$ cat src/rtl/w_trace_uart_tx.sv
// w_trace_uart_tx: watches the CPU W register and sends every new value
// out as an 8N1 UART frame. Captures are buffered in a small FIFO; the CPU
// is never stalled, so a full FIFO drops the byte and raises a sticky flag.
module w_trace_uart_tx #(
   parameter int CLKS_PER_BIT = 16,
   parameter int FIFO_DEPTH   = 8
) (
   input  logic                          clk,
   input  logic                          reset,
   input  logic [7:0]                    w_value,
   input  logic                          capture_en,
   input  logic                          clr_overflow,
   output logic                          tx,
   output logic                          busy,
   output logic [$clog2(FIFO_DEPTH):0]   fifo_count,
   output logic                          overflow
);

   localparam int AW = $clog2(FIFO_DEPTH);
   localparam int BW = (CLKS_PER_BIT > 1) ? $clog2(CLKS_PER_BIT) : 1;

   localparam logic [1:0] S_IDLE  = 2'd0;
   localparam logic [1:0] S_START = 2'd1;
   localparam logic [1:0] S_DATA  = 2'd2;
   localparam logic [1:0] S_STOP  = 2'd3;

   logic [7:0]    r_mem [FIFO_DEPTH];
   logic [AW-1:0] r_wptr;
   logic [AW-1:0] r_rptr;
   logic [AW:0]   r_count;
   logic [7:0]    r_last;
   logic          r_ovf;
   logic [1:0]    r_state;
   logic [BW-1:0] r_baud;
   logic [2:0]    r_bit;
   logic [7:0]    r_shift;

   logic w_push;
   logic w_pop;
   logic w_push_ok;
   logic w_empty;
   logic w_baud_end;

   assign w_push     = (w_value != r_last) && capture_en;
   assign w_empty    = (r_count == '0);
   assign w_baud_end = (r_baud == BW'(CLKS_PER_BIT - 1));
   // Pop either when idle or at the last stop-bit cycle, giving gapless frames
   assign w_pop      = !w_empty &&
                       ((r_state == S_IDLE) || ((r_state == S_STOP) && w_baud_end));
   // A pop on the same edge frees a slot, so a full FIFO can still accept
   assign w_push_ok  = w_push && ((r_count != (AW+1)'(FIFO_DEPTH)) || w_pop);

   // Track the last seen W value; reset value matches the CPU's W reset value
   always_ff @(posedge clk) begin
      if (reset) r_last <= 8'h00;
      else       r_last <= w_value;
   end

   // FIFO storage write; contents need no reset since pointers gate validity
   always_ff @(posedge clk) begin
      if (w_push_ok) r_mem[r_wptr] <= w_value;
   end

   // FIFO pointers, occupancy and sticky overflow flag (set beats clear)
   always_ff @(posedge clk) begin
      if (reset) begin
         r_wptr  <= '0;
         r_rptr  <= '0;
         r_count <= '0;
         r_ovf   <= 1'b0;
      end else begin
         if (w_push_ok) r_wptr <= r_wptr + AW'(1);
         if (w_pop)     r_rptr <= r_rptr + AW'(1);
         if (w_push_ok && !w_pop)      r_count <= r_count + (AW+1)'(1);
         else if (!w_push_ok && w_pop) r_count <= r_count - (AW+1)'(1);
         if (w_push && !w_push_ok) r_ovf <= 1'b1;
         else if (clr_overflow)    r_ovf <= 1'b0;
      end
   end

   // Transmit FSM: start bit, 8 data bits LSB first, stop bit
   always_ff @(posedge clk) begin
      if (reset) begin
         r_state <= S_IDLE;
         r_baud  <= '0;
         r_bit   <= '0;
         r_shift <= '0;
      end else begin
         case (r_state)
            S_IDLE: begin
               if (!w_empty) begin
                  r_shift <= r_mem[r_rptr];
                  r_baud  <= '0;
                  r_state <= S_START;
               end
            end
            S_START: begin
               if (w_baud_end) begin
                  r_baud  <= '0;
                  r_bit   <= '0;
                  r_state <= S_DATA;
               end else begin
                  r_baud <= r_baud + BW'(1);
               end
            end
            S_DATA: begin
               if (w_baud_end) begin
                  r_baud  <= '0;
                  r_shift <= {1'b0, r_shift[7:1]};
                  if (r_bit == 3'd7) r_state <= S_STOP;
                  else               r_bit   <= r_bit + 3'd1;
               end else begin
                  r_baud <= r_baud + BW'(1);
               end
            end
            S_STOP: begin
               if (w_baud_end) begin
                  r_baud <= '0;
                  if (!w_empty) begin
                     r_shift <= r_mem[r_rptr];
                     r_state <= S_START;
                  end else begin
                     r_state <= S_IDLE;
                  end
               end else begin
                  r_baud <= r_baud + BW'(1);
               end
            end
            default: r_state <= S_IDLE;
         endcase
      end
   end

   assign tx         = (r_state == S_START) ? 1'b0 :
                       (r_state == S_DATA)  ? r_shift[0] : 1'b1;
   assign busy       = (r_state != S_IDLE);
   assign fifo_count = r_count;
   assign overflow   = r_ovf;

endmodule

$ cat config.mk
export PLATFORM = ihp-sg13g2
export DESIGN_NAME = w_trace_uart_tx
export DESIGN_NICKNAME = d
export VERILOG_FILES = /design/src/rtl/w_trace_uart_tx.sv
export SDC_FILE = /design/constraint.sdc
export NUM_CORES = 1
export LEC_CHECK = 0
export BUFFER_PORTS_ARGS = -buffer_cell sg13g2_buf_2
export CORE_UTILIZATION = 45
export DETAILED_ROUTE_END_ITERATION = 7
export PLACE_DENSITY = 0.66
export SYNTH_ARGS = -nofsm -noshare
export SYNTH_HDL_FRONTEND = slang
export SYNTH_SLANG_ARGS = --single-unit
$ cat constraint.sdc
create_clock -name clk -period 1.5 [get_ports clk]
set_clock_uncertainty 0.1 [all_clocks]
set_input_delay 0.3 -clock clk [delete_from_list [all_inputs] [get_ports clk]]
set_output_delay 0.3 -clock clk [all_outputs]
set_load 0.03 [all_outputs]
$ cat ihp-sg13g2_excerpts/config.mk
# Some lines of ihp-sg13g2/config.mk
# The design's config.mk overrides what is set with ?=.
export DONT_USE_CELLS += \
sg13g2_lgcp_1 \
sg13g2_sighold \
sg13g2_slgcp_1 \
sg13g2_dfrbp_2
export IO_PLACER_V ?= Metal2
export IO_PLACER_H ?= Metal3
export MIN_ROUTING_LAYER    ?= Metal2
export MAX_ROUTING_LAYER    ?= Metal5
$ cat ihp-sg13g2_excerpts/tech.lef
# Some lines of ihp-sg13g2/lef/sg13g2_tech.lef
LAYER Metal1
  TYPE ROUTING ;
  DIRECTION HORIZONTAL ;
  PITCH 0.42 ;
  WIDTH 0.16 ;
END Metal1
LAYER Metal2
  TYPE ROUTING ;
  DIRECTION VERTICAL ;
  PITCH 0.48 ;
  WIDTH 0.20 ;
END Metal2
LAYER Metal3
  TYPE ROUTING ;
  DIRECTION HORIZONTAL ;
  PITCH 0.42 ;
  WIDTH 0.20 ;
END Metal3
LAYER Metal4
  TYPE ROUTING ;
  DIRECTION VERTICAL ;
  PITCH 0.48 ;
  WIDTH 0.20 ;
END Metal4
LAYER Metal5
  TYPE ROUTING ;
  DIRECTION HORIZONTAL ;
  PITCH 0.42 ;
  WIDTH 0.20 ;
END Metal5
# Some lines of ihp-sg13g2/lef/sg13g2_stdcell.lef
SITE CoreSite
  CLASS CORE ;
  SIZE 0.48 BY 3.78 ;
END CoreSite
$ cat ihp-sg13g2_excerpts/setRC.tcl
# Some lines of ihp-sg13g2/setRC.tcl
# Resistance in kohm and capacitance in pF, per um of wire. Final timing uses extracted values instead.
set_layer_rc -layer Metal2 -resistance 2.53519E-03 -capacitance 1.69121E-04
set_layer_rc -layer Metal3 -resistance 1.54329E-03 -capacitance 1.82832E-04
set_layer_rc -layer Metal4 -resistance 6.31424E-04 -capacitance 1.66454E-04
set_layer_rc -layer Metal5 -resistance 6.84051E-04 -capacitance 8.57431E-05
set_wire_rc -signal -resistance 2.07259E-03 -capacitance 1.73072E-04
set_wire_rc -clock -resistance 2.48603E-03 -capacitance 1.44812E-04
$ cat ihp-sg13g2_excerpts/cells.lib
/* Parts of the Liberty data used for synthesis and timing (excerpt, values as in the source). It
   holds, for a selection of cell families, the type with the most total area after synthesis of run
   1. Some cells of the worst setup path after synthesis of run 1 are included. Delay tables are
   given for some arcs of that path. Everything else is left out. */
/* ihp-sg13g2/lib/sg13g2_stdcell_typ_1p20V_25C.lib */
library (sg13g2_stdcell_typ_1p20V_25C) {
  delay_model : table_lookup;
  capacitive_load_unit (1,pf);
  leakage_power_unit : "1pW";
  time_unit : "1ns";
  voltage_unit : "1V";
  nom_temperature : 25;
  nom_voltage : 1.2;
  operating_conditions (sg13g2_stdcell_typ_1p20V_25C) {
    process : 1;
    temperature : 25;
    voltage : 1.2;
  }
  lu_table_template (TIMING_DELAY_7x7ds1) {
    variable_1 : input_net_transition;
    variable_2 : total_output_net_capacitance;
  }
  cell (sg13g2_a21oi_1) {
    area : 9.072;
    cell_leakage_power : 114.477;
    pin (Y) {
      direction : "output";
      function : "!((A1*A2)+B1)";
    }
    pin (A1) {
      direction : "input";
      capacitance : 0.00301392;
      rise_capacitance : 0.00298592;
      fall_capacitance : 0.00304192;
    }
    pin (A2) {
      direction : "input";
      capacitance : 0.00304949;
      rise_capacitance : 0.00309582;
      fall_capacitance : 0.00300316;
    }
    pin (B1) {
      direction : "input";
      capacitance : 0.00287829;
      rise_capacitance : 0.0029488;
      fall_capacitance : 0.00280779;
    }
  }
  cell (sg13g2_buf_8) {
    area : 23.5872;
    pin (X) {
      direction : "output";
      function : "A";
      timing () {
        related_pin : "A";
        timing_sense : positive_unate;
        timing_type : combinational;
        cell_rise (TIMING_DELAY_7x7ds1) {
          index_1 ("0.0186, 0.0966, 0.174, 0.3294, 0.6408, 1.263, 2.5074");
          index_2 ("0.001, 0.1872, 0.312, 0.5184, 0.864, 1.44, 2.4");
          values ( \
            "0.0558704, 0.128711, 0.172578, 0.244419, 0.365035, 0.565099, 0.898737", \
            "0.0936785, 0.167695, 0.211413, 0.283443, 0.403843, 0.604508, 0.938082", \
            "0.118276, 0.194256, 0.23788, 0.309986, 0.430223, 0.630608, 0.964049", \
            "0.153844, 0.234287, 0.277558, 0.348997, 0.468887, 0.668695, 1.00243", \
            "0.202884, 0.292883, 0.335451, 0.406911, 0.526009, 0.725633, 1.05896", \
            "0.269509, 0.377137, 0.419155, 0.489546, 0.608051, 0.806617, 1.13888", \
            "0.359444, 0.487487, 0.536873, 0.606497, 0.725066, 0.923544, 1.25452" \
          );
        }
      }
    }
    pin (A) {
      direction : "input";
      capacitance : 0.00856578;
      rise_capacitance : 0.00870885;
      fall_capacitance : 0.00842272;
    }
  }
  cell (sg13g2_dfrbpq_1) {
    area : 48.9888;
    cell_leakage_power : 510.516;
    pin (Q) {
      direction : "output";
      function : "IQ";
    }
    pin (CLK) {
      direction : "input";
      capacitance : 0.00276968;
      rise_capacitance : 0.00296935;
      fall_capacitance : 0.00253673;
    }
    pin (D) {
      direction : "input";
      capacitance : 0.00141962;
      rise_capacitance : 0.00140953;
      fall_capacitance : 0.00142972;
    }
    pin (RESET_B) {
      direction : "input";
      capacitance : 0.00508666;
      rise_capacitance : 0.00509659;
      fall_capacitance : 0.00507838;
    }
    ff (IQ,IQN) {
      clear : "RESET_B'";
      clocked_on : "CLK";
      next_state : "D";
    }
  }
  cell (sg13g2_mux2_1) {
    area : 18.144;
    cell_leakage_power : 246.339;
    pin (X) {
      direction : "output";
      function : "(!S*A0)+(S*A1)";
    }
    pin (A0) {
      direction : "input";
      capacitance : 0.00278055;
      rise_capacitance : 0.00282301;
      fall_capacitance : 0.00273808;
    }
    pin (A1) {
      direction : "input";
      capacitance : 0.00288461;
      rise_capacitance : 0.0029269;
      fall_capacitance : 0.00284232;
    }
    pin (S) {
      direction : "input";
      capacitance : 0.00505031;
      rise_capacitance : 0.00509659;
      fall_capacitance : 0.00500403;
    }
  }
  cell (sg13g2_nand2_1) {
    area : 7.2576;
    cell_leakage_power : 81.2456;
    pin (Y) {
      direction : "output";
      function : "!(A*B)";
    }
    pin (A) {
      direction : "input";
      capacitance : 0.00288593;
      rise_capacitance : 0.00292764;
      fall_capacitance : 0.00284422;
    }
    pin (B) {
      direction : "input";
      capacitance : 0.00297812;
      rise_capacitance : 0.00309603;
      fall_capacitance : 0.0028602;
    }
  }
  cell (sg13g2_nor4_1) {
    area : 10.8864;
    pin (Y) {
      direction : "output";
      function : "!(A+B+C+D)";
      timing () {
        related_pin : "A";
        timing_sense : negative_unate;
        timing_type : combinational;
        cell_rise (TIMING_DELAY_7x7ds1) {
          index_1 ("0.0186, 0.0966, 0.174, 0.3294, 0.6408, 1.263, 2.5074");
          index_2 ("0.001, 0.0234, 0.039, 0.0648, 0.108, 0.18, 0.3");
          values ( \
            "0.11587, 0.382602, 0.56597, 0.868755, 1.37557, 2.22015, 3.62772", \
            "0.141161, 0.408673, 0.592505, 0.895954, 1.40331, 2.24826, 3.6561", \
            "0.158012, 0.427982, 0.612178, 0.915749, 1.42368, 2.26837, 3.67606", \
            "0.18102, 0.462158, 0.646941, 0.950795, 1.46273, 2.30383, 3.71338", \
            "0.208862, 0.519243, 0.710474, 1.01744, 1.52613, 2.37165, 3.78028", \
            "0.236476, 0.607658, 0.814623, 1.13724, 1.65633, 2.50466, 3.91235", \
            "0.267911, 0.735866, 0.97832, 1.33281, 1.88841, 2.76148, 4.1777" \
          );
        }
      }
    }
    pin (A) {
      direction : "input";
      capacitance : 0.00298675;
      rise_capacitance : 0.0029524;
      fall_capacitance : 0.00302109;
    }
    pin (B) {
      direction : "input";
      capacitance : 0.003003;
      rise_capacitance : 0.00299387;
      fall_capacitance : 0.00301212;
    }
    pin (C) {
      direction : "input";
      capacitance : 0.00297233;
      rise_capacitance : 0.00298617;
      fall_capacitance : 0.00295848;
    }
    pin (D) {
      direction : "input";
      capacitance : 0.00283259;
      rise_capacitance : 0.00292446;
      fall_capacitance : 0.00274073;
    }
  }
}
The excerpt's cells in the synthesized netlist of run 1
Cells by type: dfrbpq_1 (number 103, area 5045.8 um^2); mux2_1 (number 70, area 1270.1 um^2); a21oi_1 (number 26, area 235.9 um^2); nand2_1 (number 29, area 210.5 um^2); buf_8 (number 6, area 141.5 um^2); nor4_1 (number 3, area 32.7 um^2); types not in the excerpt (26) (number 169, area 2106.3 um^2); total (number 406, area 9042.7 um^2).

Cell delays on the worst setup path before layout of run 1
OpenSTA, ideal clock, no wires.

Path kind: input to register. Arrival at the input port: 0.3000 ns.

Arc by arc: buf_4 (arc A to X, edge in and out fall to fall, input slew 0.0000 ns, output load 0.0298 pF, arc delay 0.0734 ns); xor2_1 (arc A to X, edge in and out fall to fall, input slew 0.0368 ns, output load 0.0030 pF, arc delay 0.1000 ns); nor4_1 (arc A to Y, edge in and out fall to rise, input slew 0.0417 ns, output load 0.0090 pF, arc delay 0.2187 ns); a221oi_1 (arc A2 to Y, edge in and out rise to fall, input slew 0.2112 ns, output load 0.0102 pF, arc delay 0.1694 ns); and2_1 (arc B to X, edge in and out fall to fall, input slew 0.1355 ns, output load 0.0084 pF, arc delay 0.1285 ns); buf_8 (arc A to X, edge in and out fall to fall, input slew 0.0397 ns, output load 0.0192 pF, arc delay 0.0795 ns); nand3_1 (arc C to Y, edge in and out fall to rise, input slew 0.0235 ns, output load 0.0087 pF, arc delay 0.0558 ns); buf_8 (arc A to X, edge in and out rise to rise, input slew 0.0618 ns, output load 0.0408 pF, arc delay 0.0925 ns); mux2_1 (arc S to X, edge in and out rise to fall, input slew 0.0354 ns, output load 0.0014 pF, arc delay 0.1470 ns).

Arrival: 1.3649 ns. Required time: 1.2781 ns. Slack: -0.0868 ns.

==> summary.md, run 1 <==
| Metric | Value |
|---|---|
| Status | `finished, violations left` |
| Failing checks | `fanout limit` |
| Taps Inserted | `0` |
| Max VDD drop | `between 7000 and 8000 uV` |
| Primary FF master, synth | `dfrbpq_1` |
| Routed vias | `3181` |
| Netlist cell types | `32` |
| Final Setup Violations | `0` |
| Max Freq | `0.679 GHz` |
| Crit path DAT | `1.55 ns` |
| Root buffer cell | `buf_8` |
| Crit path kind | `flop to flop` |
| Mean Syn Cell Area | `between 20 and 25 sq um` |
| Clk sink count | `~100` |
| Hold Path Origin | `clr_overflow` |
| WP data required | `1.58 ns` |
| Area delta synth->final | `21.5%` |
| Setup tns final | `0 ns` |
| Synth cell count leaders | `103 x dfrbpq_1, 70 x mux2_1, 29 x nand2_1, 26 x a21oi_1, 24 x nor2_1` |
| Total CTS buffers | `17` |
| Initial antenna violation count | `0` |
| Nets | `just under 600` |
| Post-DP Area | `0.0101 sq mm` |
| Critical R2R Launch | `r_baud[2]` |
| RSZ-0062 raised after global routing | `true` |
| Die Wd | `177 um` |
| Worst Setup End Kind | `flop` |
| Die ar. | `about 0.031 sq mm` |
| Worst Hold Class | `primary input to flop` |
| HPWL after detailed placement | `10300 um` |
| Top-count cell post-synth | `dfrbpq_1` |
| IO Pins | `19` |
| Hold_buf cts | `0` |
| Largest net degree at the start of global routing | `17` |
| Slew HR | `0.881` |
| Reg2Reg Depth | `7` |
| Worst Tran Pin Value | `0.300 ns` |
| Port Buffers | `18` |
| Yosys reg bits | `around 100` |
| Hold Crit Depth | `3` |
| Pwr per Cell Area | `830 mW/mm^2` |
| Crit path launch type | `flop` |
| First-pass GRT wire length | `22200 um` |
| Post-synthesis sequential area ratio | `0.558` |
| Max Slew Vio Count | `0` |
| Die Ht | `between 150 and 200 um` |
| # rows | `37` |
| Share of layout cells above drive strength 1 | `0.112` |
| Pins over their fanout limit | `1` |
| Synthesized area | `0.00904 sq mm` |
| H-tree levels | `4` |
| Drt pass-1 iters | `4` |
| Total gr overflow | `0` |
| RR Endpoint | `r_mem[6][1]` |
| Final Critical Period | `1.47 ns` |
| Worst-skew pair later-pin latency | `0.30 ns` |
| Total Routing Usage GR | `0.0636` |
| WL per Instance | `between 20 and 25 um` |
| Initial Util | `0.458` |
| TritonCTS clock tree | `done` |
| Final Hold Fails | `0` |
| Design area | `0.0110 sq mm` |
| Core area | `between 0.015 and 0.02 sq mm` |
| Routability cong. | `between 0.4 and 0.5` |
| Synth top area share | `0.558` |
| Final Cycle Share | `0.982` |
| Post-synthesis cell count | `between 400 and 500` |
| Yosys warns | `1` |
| DR vias/cell | `5.48` |
| Antenna Violating Nets Remaining | `0` |
| R2R Setup Slk | `0.03 ns` |
| Reg clk slew, reported paths | `0.03 ns` |
| Routed WL | `between 10000 and 15000 um` |
| Cell taking the most area after synthesis | `dfrbpq_1` |
| Drt drc | `0` |
| Worst Hold Path EP | `overflow` |
| Diodes inserted | `0` |
| Max-cap violations | `0` |
| Iter 0 DRT Violations | `roughly 120` |
| Synth top area cells | `dfrbpq_1 56%, mux2_1 14%, mux4_1 6.7%` |
| Static Leak | `around 610 nW` |
| Number of global-route vias before repair | `3457` |
| Crit path max fanout | `8` |
| Bufs on Longest Clock Path | `2` |
state kept, by name, indices dropped and copies added (netlist names), named ones only:
name        flops
fifo_count      4
overflow        1
r_baud          4
r_bit           3
r_last          8
r_mem          64
r_rptr          3
r_shift         8
r_state         2
r_wptr          3
per-layer routing:
metal	global-route usage	routed length, um	vias to the layer above
Metal3	0.105	6250	25
Metal4	0	118	0
Metal5	0	0	-
Metal2	0.155	7550	1411
Metal1	-	-	1745
critical path, stage by stage, from the launching register on:
cell and delay (ns):
dfrbpq_2 0.19, and4_2 0.20, a21oi_2 0.08, a221oi_1 0.20, nor2b_2 0.19, nand3_1 0.13
buf_8 0.13, mux2_1 0.13
repair_timing:
item | CTS | global route
gates resized for setup | 1 | 8
pin swaps | 0 | 1
setup buffers | 0 | 1
endpoints found under the hold margin | 0 | 0
setup endpoints to repair | 1 | 61
power by group:
part	switching (mW)	internal, mW	total [mW]
sequential	0.275	4.69	4.96
clock	0.797	1.61	2.41
combinational	0.825	0.915	1.74
total	1.90	7.22	9.11
kinds of logic (layout without fill, tap and decap cells):
family / count (synthesis) / in the layout / share of synthesized area
buffers and inverters: 44 / 116 / 0.0538
and+or+nand+nor: 107 / 107 / 0.101
xor gates and xnor gates: 15 / 15 / 0.0241
AOI/OAI and AO/OA: 50 / 50 / 0.0550
DFF: 103 / 103 / 0.558
muxes: 86 / 86 / 0.208
other: 1 / 103 / 0.000803
per-stage QoR:
stage	setup slack (ns)	std cells	hold slack (ns)	utilization	total power [mW]
floorplan	-0.0206	508	0.163	-	6.25
global placement	-0.0720	553	0.176	0.513	6.65
detailed placement	-0.118	553	0.176	0.513	6.70
CTS	0.00669	579	0.0964	0.554	9.13
global route	-0.0571	580	0.0980	0.557	9.52
finish	0.0272	580	0.111	0.557	9.11
area by class of cell:
| cell class | count | area, sq um |
|---|---|---|
| clock inverter | 9 | 49.0 |
| multi-input combinational | 258 | 3540 |
| timing repair buffer | 80 | 793 |
| inverter | 10 | 54.4 |
| tie | 103 | 748 |
| clock buffer | 17 | 749 |
| fill | 1071 | 8750 |
| sequential | 103 | 5050 |
worst max-delay path by stage:
stage	from	cells past startpoint	end	slack, ns
floorplan	w_value[1]	9	r_mem[7][0]	-0.02
global placement	w_value[3]	8	r_mem[6][7]	-0.07
detailed placement	w_value[0]	8	r_mem[1][4]	-0.12
CTS	r_state[1]	5	tx	0.007
global route	r_baud[2]	7	r_mem[6][7]	-0.06
finish	r_baud[2]	7	r_mem[6][1]	0.03
layout by cell type, fill, tap and decap left out:
| master | synthesis | layout |
|---|---|---|
| mux2_1 | 70 | 70 |
| xnor2_1 | 5 | 5 |
| buf_4 | 11 | 1 |
| and2_2 | 0 | 1 |
| nor2_2 | 1 | 2 |
| a21o_1 | 3 | 3 |
| o21ai_1 | 11 | 11 |
| nor4_1 | 3 | 1 |
| a221oi_1 | 3 | 3 |
| and4_2 | 1 | 1 |
| nor2b_1 | 14 | 13 |
| nand2b_1 | 12 | 12 |
| a21oi_2 | 1 | 1 |
| dfrbpq_1 | 103 | 101 |
| nor2_1 | 24 | 23 |
| and3_1 | 1 | 1 |
| nor3_1 | 4 | 3 |
| tiehi | 1 | 103 |
| buf_1 | 13 | 46 |
| a22oi_1 | 6 | 6 |
| nor4_2 | 0 | 2 |
| a21oi_1 | 26 | 26 |
| buf_2 | 4 | 23 |
| dfrbpq_2 | 0 | 2 |
| or2_1 | 1 | 1 |
| inv_1 | 10 | 19 |
| nor2b_2 | 2 | 3 |
| nand4_1 | 1 | 1 |
| nand3_1 | 9 | 9 |
| nand2_1 | 29 | 29 |
| mux4_1 | 16 | 16 |
| xor2_1 | 10 | 10 |
| and2_1 | 4 | 3 |
| buf_8 | 6 | 11 |
| buf_16 | 0 | 16 |
| nor3_2 | 1 | 2 |
No activity file was read; power rests on OpenSTA's default activity.
==> run 2, diff against run 1 <==
--- a/config.mk
+++ b/config.mk
@@ -7,6 +7,7 @@
 export LEC_CHECK = 0
 export BUFFER_PORTS_ARGS = -buffer_cell sg13g2_buf_2
 export CORE_UTILIZATION = 45
+export CTS_BUF_LIST = sg13g2_buf_8
 export DETAILED_ROUTE_END_ITERATION = 7
 export PLACE_DENSITY = 0.66
 export SYNTH_ARGS = -nofsm -noshare
==> summary.md, run 2 (synthesized netlist as in run 1, its figures left out) <==
| Metric | Value |
|---|---|
| Final Cycle Share | `1.00 (+0.0216)` |
| TritonCTS clock tree | `done` |
| Bufs on Longest Clock Path | `2 (unchanged)` |
| Reg clk slew, reported paths | `0.03 ns (about the same)` |
| Number of global-route vias before repair | `3423 (-0.98%)` |
| Iter 0 DRT Violations | `133 (+16%)` |
| Max-cap violations | `0 (unchanged)` |
| Max VDD drop | `7090 uV (-9.3%)` |
| Antenna Violating Nets Remaining | `0 (unchanged)` |
| R2R Setup Slk | `-0.005 ns (-0.03 ns)` |
| Hold Crit Depth | `3 (unchanged)` |
| Critical R2R Launch | `r_baud[2]` |
| Multi-input logic area | `0.00355 sq mm (+0.20%)` |
| Pins over their fanout limit | `1 (unchanged)` |
| Nets | `586 (+0.17%)` |
| Fillers | `1100 (+2.7%)` |
| Routed WL | `13900 um (about the same)` |
| Drt drc | `0 (unchanged)` |
| Taps Inserted | `0 (unchanged)` |
| Largest Register | `r_mem` |
| RSZ-0062 raised after global routing | `true` |
| Crit path kind | `flop to flop` |
| DR vias/cell | `5.48 (-0.17%)` |
| Total Routing Usage GR | `0.0638 (+0.000159)` |
| Most frequent cells in the layout | `103 x tiehi, 101 x dfrbpq_1, 70 x mux2_1` |
| Crit path DAT | `1.52 ns (-0.03 ns)` |
| H-tree levels | `4 (unchanged)` |
| Core area | `0.0197 sq mm (unchanged)` |
| Worst Tran Pin Value | `0.286 ns (-0.0135 ns)` |
| Largest register FFs | `64 (unchanged)` |
| Total gr overflow | `0 (unchanged)` |
| Pwr per Cell Area | `772 mW/mm^2 (-7.0%)` |
| IO Pins | `19 (unchanged)` |
| Routed vias | `3181 (unchanged)` |
| Final Hold Fails | `0 (unchanged)` |
| Area delta synth->final | `17.7%` |
| Status | `finished, violations left` |
| Final core occ | `0.539 (-0.0172)` |
| Routability cong. | `0.458 (unchanged)` |
| Worst Hold Class | `primary input to flop` |
| Final Critical Period | `1.51 ns (+0.0325 ns)` |
| Worst-skew pair later-pin latency | `0.24 ns (-0.06 ns)` |
| Diodes inserted | `0 (unchanged)` |
| Largest net degree at the start of global routing | `17 (unchanged)` |
| Die Wd | `177 um (unchanged)` |
| Share of layout cells above drive strength 1 | `0.115 (+0.00325)` |
| Design area | `0.0106 sq mm (-3.1%)` |
| Max Slew Vio Count | `0 (unchanged)` |
| Die Ht | `177 um (unchanged)` |
| Port Buffers | `18 (unchanged)` |
| Die ar. | `0.0312 sq mm (unchanged)` |
| Failing checks | `fanout limit, setup timing` |
| Worst Setup End Kind | `flop` |
| Crit path max fanout | `8 (unchanged)` |
| Clk sink count | `103 (unchanged)` |
| Slew HR | `0.886 (+0.00540)` |
| Final Setup Violations | `6 (+6)` |
| Initial Util | `0.458 (unchanged)` |
| Placed Cells | `553 (unchanged)` |
| WP data required | `1.51 ns (-0.07 ns)` |
| Hold Path Origin | `clr_overflow` |
| Total CTS buffers | `17 (unchanged)` |
| Sequential Area | `0.00505 sq mm (unchanged)` |
| RR Endpoint | `r_mem[6][4]` |
| Post-route setup slack | `-0.00528 ns (-0.0325 ns)` |
| Setup tns final | `-0.0147 ns (-0.0147 ns)` |
| Root buffer cell | `buf_8` |
| First-pass GRT wire length | `22100 um (-0.59%)` |
| WL per Instance | `24.0 um (about the same)` |
| Post-DP Area | `0.0101 sq mm (unchanged)` |
| Max Freq | `0.664 GHz (-2.2%)` |
| Worst Hold Path EP | `overflow` |
| Most common cell after layout, fill and taps aside | `tiehi` |
| Drt pass-1 iters | `4 (unchanged)` |
| Biggest registers after layout | `r_mem x64, r_last x8, r_shift x8` |
| Fin cells | `581 (+0.17%)` |
| WHS | `0.173 ns (+0.0613 ns)` |
| Reg2Reg Depth | `7 (unchanged)` |
| # rows | `37 (unchanged)` |
| Initial antenna violation count | `0 (unchanged)` |
| Crit path launch type | `flop` |
| HPWL after detailed placement | `10300 um (unchanged)` |
| Static Leak | `619 nW (+1.6%)` |
## run 2: worst max path at each step
stage                             end  slack [ns]       start
after floorplan           r_mem[7][0]       -0.02  w_value[1]
after global placement    r_mem[6][7]       -0.07  w_value[3]
after detailed placement  r_mem[1][4]       -0.12  w_value[0]
after CTS                 r_mem[6][4]        0.02   r_baud[2]
after global routing      r_mem[4][5]       -0.11   r_baud[2]
final                     r_mem[6][4]      -0.005   r_baud[2]
## run 2: power by group
part	switching, mW	internal (mW)
clock	0.669	0.844
combinational	0.831	0.915
sequential	0.275	4.68
## run 2: cell type report
type	instances	share of cell area
flip-flops and latches	103	0.474
multi-input cells	258	0.333
repair buffers	81	0.0747
tie cells	103	0.0702
clock buffers	17	0.0377
inverters	10	0.00511
clock inverters	9	0.00460
## run 2: timing repair
action,CTS,global route
setup buffers,0,2
resized for setup,0,10
setup endpoints to repair,0,64
hold buffers,0,0
## run 2: layer usage
layer	routed length [um]	track usage	part of all wire
Metal2	7570	0.159	0.54
Metal3	6230	0.102	0.45
Metal4	127	0	0.0091
Metal5	0	0	0
## run 2: per-stage QoR
stage	worst slack, ns	total power [mW]
6_report	-0.00528	8.22
5_1_grt	-0.107	8.62
4_1_cts	0.0219	8.22
3_5_place_dp	-0.118	6.70
3_3_place_gp	-0.0720	6.65
2_1_floorplan	-0.0206	6.25
## run 2: critical path: stages, from the launching register on
cell	delay, ns
dfrbpq_2	0.19
and4_2	0.20
a21oi_2	0.09
a221oi_1	0.22
nor2b_2	0.20
nand3_1	0.13
buf_8	0.13
mux2_1	0.13
==> run 3, diff against run 2 <==
--- a/config.mk
+++ b/config.mk
@@ -6,10 +6,10 @@
 export NUM_CORES = 1
 export LEC_CHECK = 0
 export BUFFER_PORTS_ARGS = -buffer_cell sg13g2_buf_2
-export CORE_UTILIZATION = 45
+export CORE_UTILIZATION = 30
 export CTS_BUF_LIST = sg13g2_buf_8
 export DETAILED_ROUTE_END_ITERATION = 7
-export PLACE_DENSITY = 0.66
+export PLACE_DENSITY_LB_ADDON = 0.2
 export SYNTH_ARGS = -nofsm -noshare
 export SYNTH_HDL_FRONTEND = slang
 export SYNTH_SLANG_ARGS = --single-unit
==> summary.md, run 3 (synthesized netlist as in run 1, its figures left out) <==
| Metric | Value |
|---|---|
| WP data required | `1.52 ns (about the same)` |
| Initial Util | `0.307 (-0.151)` |
| Metal2 Track Usage GR | `0.115 (-0.0434)` |
| Final Cycle Share | `1.02 (+0.0213)` |
| Max VDD drop | `12800 uV (+81%)` |
| Share of layout cells above drive strength 1 | `0.139 (+0.0232)` |
| Crit path DAT | `1.56 ns (+0.04 ns)` |
| Failing checks | `fanout limit, setup timing` |
| Final Hold Fails | `0 (unchanged)` |
| TritonCTS clock tree | `done` |
| Worst Hold Path EP | `overflow` |
| Worst-path cell chain | `xor2_1, nor4_2, a221oi_1, buf_2, and2_2, nand3_1, buf_4, mux2_1` |
| GR Util Metal4 | `0 (unchanged)` |
| DR vias/cell | `5.53 (+0.92%)` |
| Post-route setup slack | `-0.0372 ns (-0.0319 ns)` |
| Biggest registers after layout | `r_mem x64, r_last x8, r_shift x8` |
| Worst path slowest cell | `xor2_1` |
| Routed WL | `15000 um (+8.0%)` |
| HPWL after detailed placement | `11400 um (+10%)` |
| Die ar. | `0.0435 sq mm (+39%)` |
| Post-DP Area | `0.0102 sq mm (+0.39%)` |
| Worst Setup End Kind | `flop` |
| Initial antenna violation count | `0 (unchanged)` |
| Setup tns final | `-0.298 ns (-0.284 ns)` |
| CP Depth | `8 (+1)` |
| Total power | `8.29 mW (+0.93%)` |
| Most frequent cells in the layout | `103 x tiehi, 102 x dfrbpq_1, 70 x mux2_1` |
| Static Leak | `1220 nW (+97%)` |
| Total gr overflow | `0 (unchanged)` |
| Final Setup Violations | `18 (+12)` |
| Sequential Area | `0.00505 sq mm (about the same)` |
| Iter 0 DRT Violations | `162 (+22%)` |
| Routed vias | `3271 (+2.8%)` |
| Total Routing Usage GR | `0.0495 (-0.0142)` |
| Area delta synth->final | `19.5%` |
| Port Buffers | `18 (unchanged)` |
| Diodes inserted | `0 (unchanged)` |
| Slew HR | `0.896 (+0.0105)` |
| Max Freq | `0.651 GHz (-2.1%)` |
| Critical R2R Launch | `r_last[3]` |
| Largest register FFs | `64 (unchanged)` |
| Worst Hold Class | `primary input to flop` |
| DR WL Metal3 | `6850 um (+10%)` |
| Largest Register | `r_mem` |
| Crit path max fanout | `4 (-4)` |
| Reg clk slew, reported paths | `0.03 ns (about the same)` |
| Nets | `597 (+1.9%)` |
| Largest net degree at the start of global routing | `17 (unchanged)` |
| Worst Tran Pin Value | `0.260 ns (-0.0262 ns)` |
| Hold Crit Depth | `3 (unchanged)` |
| Metal4 wire length | `84 um (-34%)` |
| Pwr per Cell Area | `768 mW/mm^2 (-0.56%)` |
| Worst-skew pair later-pin latency | `0.24 ns (about the same)` |
| Drt pass-1 iters | `4 (unchanged)` |
| Core area | `0.0295 sq mm (+49%)` |
| Design area | `0.0108 sq mm (+1.5%)` |
| H-tree levels | `4 (unchanged)` |
| IO Pins | `19 (unchanged)` |
| Bufs on Longest Clock Path | `2 (unchanged)` |
| Multi-input logic area | `0.00358 sq mm (+0.92%)` |
| WL per Instance | `25.4 um (+6.0%)` |
| First-pass GRT wire length | `23700 um (+7.2%)` |
| Drt drc | `0 (unchanged)` |
| Crit path launch type | `flop` |
| Metal3 global-route usage | `0.0854 (-0.0168)` |
| RR Endpoint | `r_mem[7][6]` |
| Pins over their fanout limit | `1 (unchanged)` |
| Die Wd | `209 um (+18%)` |
| R2R Setup Slk | `-0.04 ns (-0.03 ns)` |
| Total CTS buffers | `17 (unchanged)` |
| Number of global-route vias before repair | `3550 (+3.7%)` |
| Wire length on Metal2 | `8100 um (+7.0%)` |
| Final Critical Period | `1.54 ns (+0.0319 ns)` |
| Most common cell after layout, fill and taps aside | `tiehi` |
| Max-cap violations | `0 (unchanged)` |
| CP peak stage delay | `0.20 ns (-0.02 ns)` |
| Hold Path Origin | `clr_overflow` |
| Die Ht | `209 um (+18%)` |
| Routability cong. | `0.451 (-1.5%)` |
| Crit path kind | `flop to flop` |
| Fillers | `1861 (+69%)` |
| Max Slew Vio Count | `0 (unchanged)` |
| RSZ-0062 raised after global routing | `true` |
| Clk sink count | `103 (unchanged)` |
| Crit path max-delay family | `simple AND/OR/NAND/NOR gates` |
| Root buffer cell | `buf_8` |
| # rows | `45 (+22%)` |
| WP buf/inv | `2 (+1)` |
| Antenna Violating Nets Remaining | `0 (unchanged)` |
| Taps Inserted | `0 (unchanged)` |
| Status | `finished, violations left` |
| Reg2Reg Depth | `8 (+1)` |
| Busiest layer in global routing | `Metal2` |
-- run 3: changes by cell type in the layout (fill, tap and decap cells not counted), moves of 2 or more --
cell     delta
a21oi_1     -2
a21oi_2     +2
buf_4      +11
buf_8       -2
nand2_1     -3
nand2_2     +3
-- run 3: final cells by class --
type	instances	share of cell area
flip-flops and latches	103	0.467
multi-input cells	258	0.331
repair buffers	92	0.0855
tie cells	103	0.0692
clock buffers	17	0.0371
inverters	10	0.00504
clock inverters	9	0.00453
-- run 3: worst max path at each step --
stage                     slack [ns]        from          end
after floorplan                -0.02  w_value[1]  r_mem[7][0]
after global placement         -0.32  w_value[1]  r_mem[7][7]
after detailed placement       -0.36  w_value[1]  r_mem[2][1]
after CTS                      -0.01   r_last[1]  r_mem[7][7]
after global routing           -0.12   r_last[1]  r_mem[6][1]
final                          -0.04   r_last[3]  r_mem[7][6]
-- run 3: what timing repair did --
item                       in CTS  in global routing
hold buffers                    0                  0
setup buffers                   4                  5
resized for setup               6                 18
pin swaps                       8                  2
setup endpoints to repair      65                 82
-- run 3: report_power, final --
group | switching [mW] | internal (mW)
Sequential | 0.260 | 4.68
Clock | 0.683 | 0.844
Combinational | 0.878 | 0.945
Total | 1.82 | 6.47
-- run 3: metal layers --
metal,vias to the layer above,part of all wire
Metal1,1774,-
Metal2,1473,0.54
Metal3,24,0.46
Metal4,0,0.0056
Metal5,-,0
-- run 3: worst register-to-register path, stage delays in order, from the launching register on --
cell and delay (ns):
dfrbpq_1 0.18, xor2_1 0.20, nor4_2 0.10, a221oi_1 0.15, buf_2 0.13, and2_2 0.14, nand3_1 0.15, buf_4 0.14
mux2_1 0.14
-- run 3: per-stage QoR --
stage,cells,hold slack [ns],utilization,setup WS [ns]
after floorplan,508,0.163,-,-0.0206
after global placement,560,0.176,0.345,-0.317
after detailed placement,560,0.178,0.345,-0.358
after CTS,590,0.153,0.362,-0.0136
after global routing,592,0.131,0.367,-0.117
final,592,0.169,0.367,-0.0372
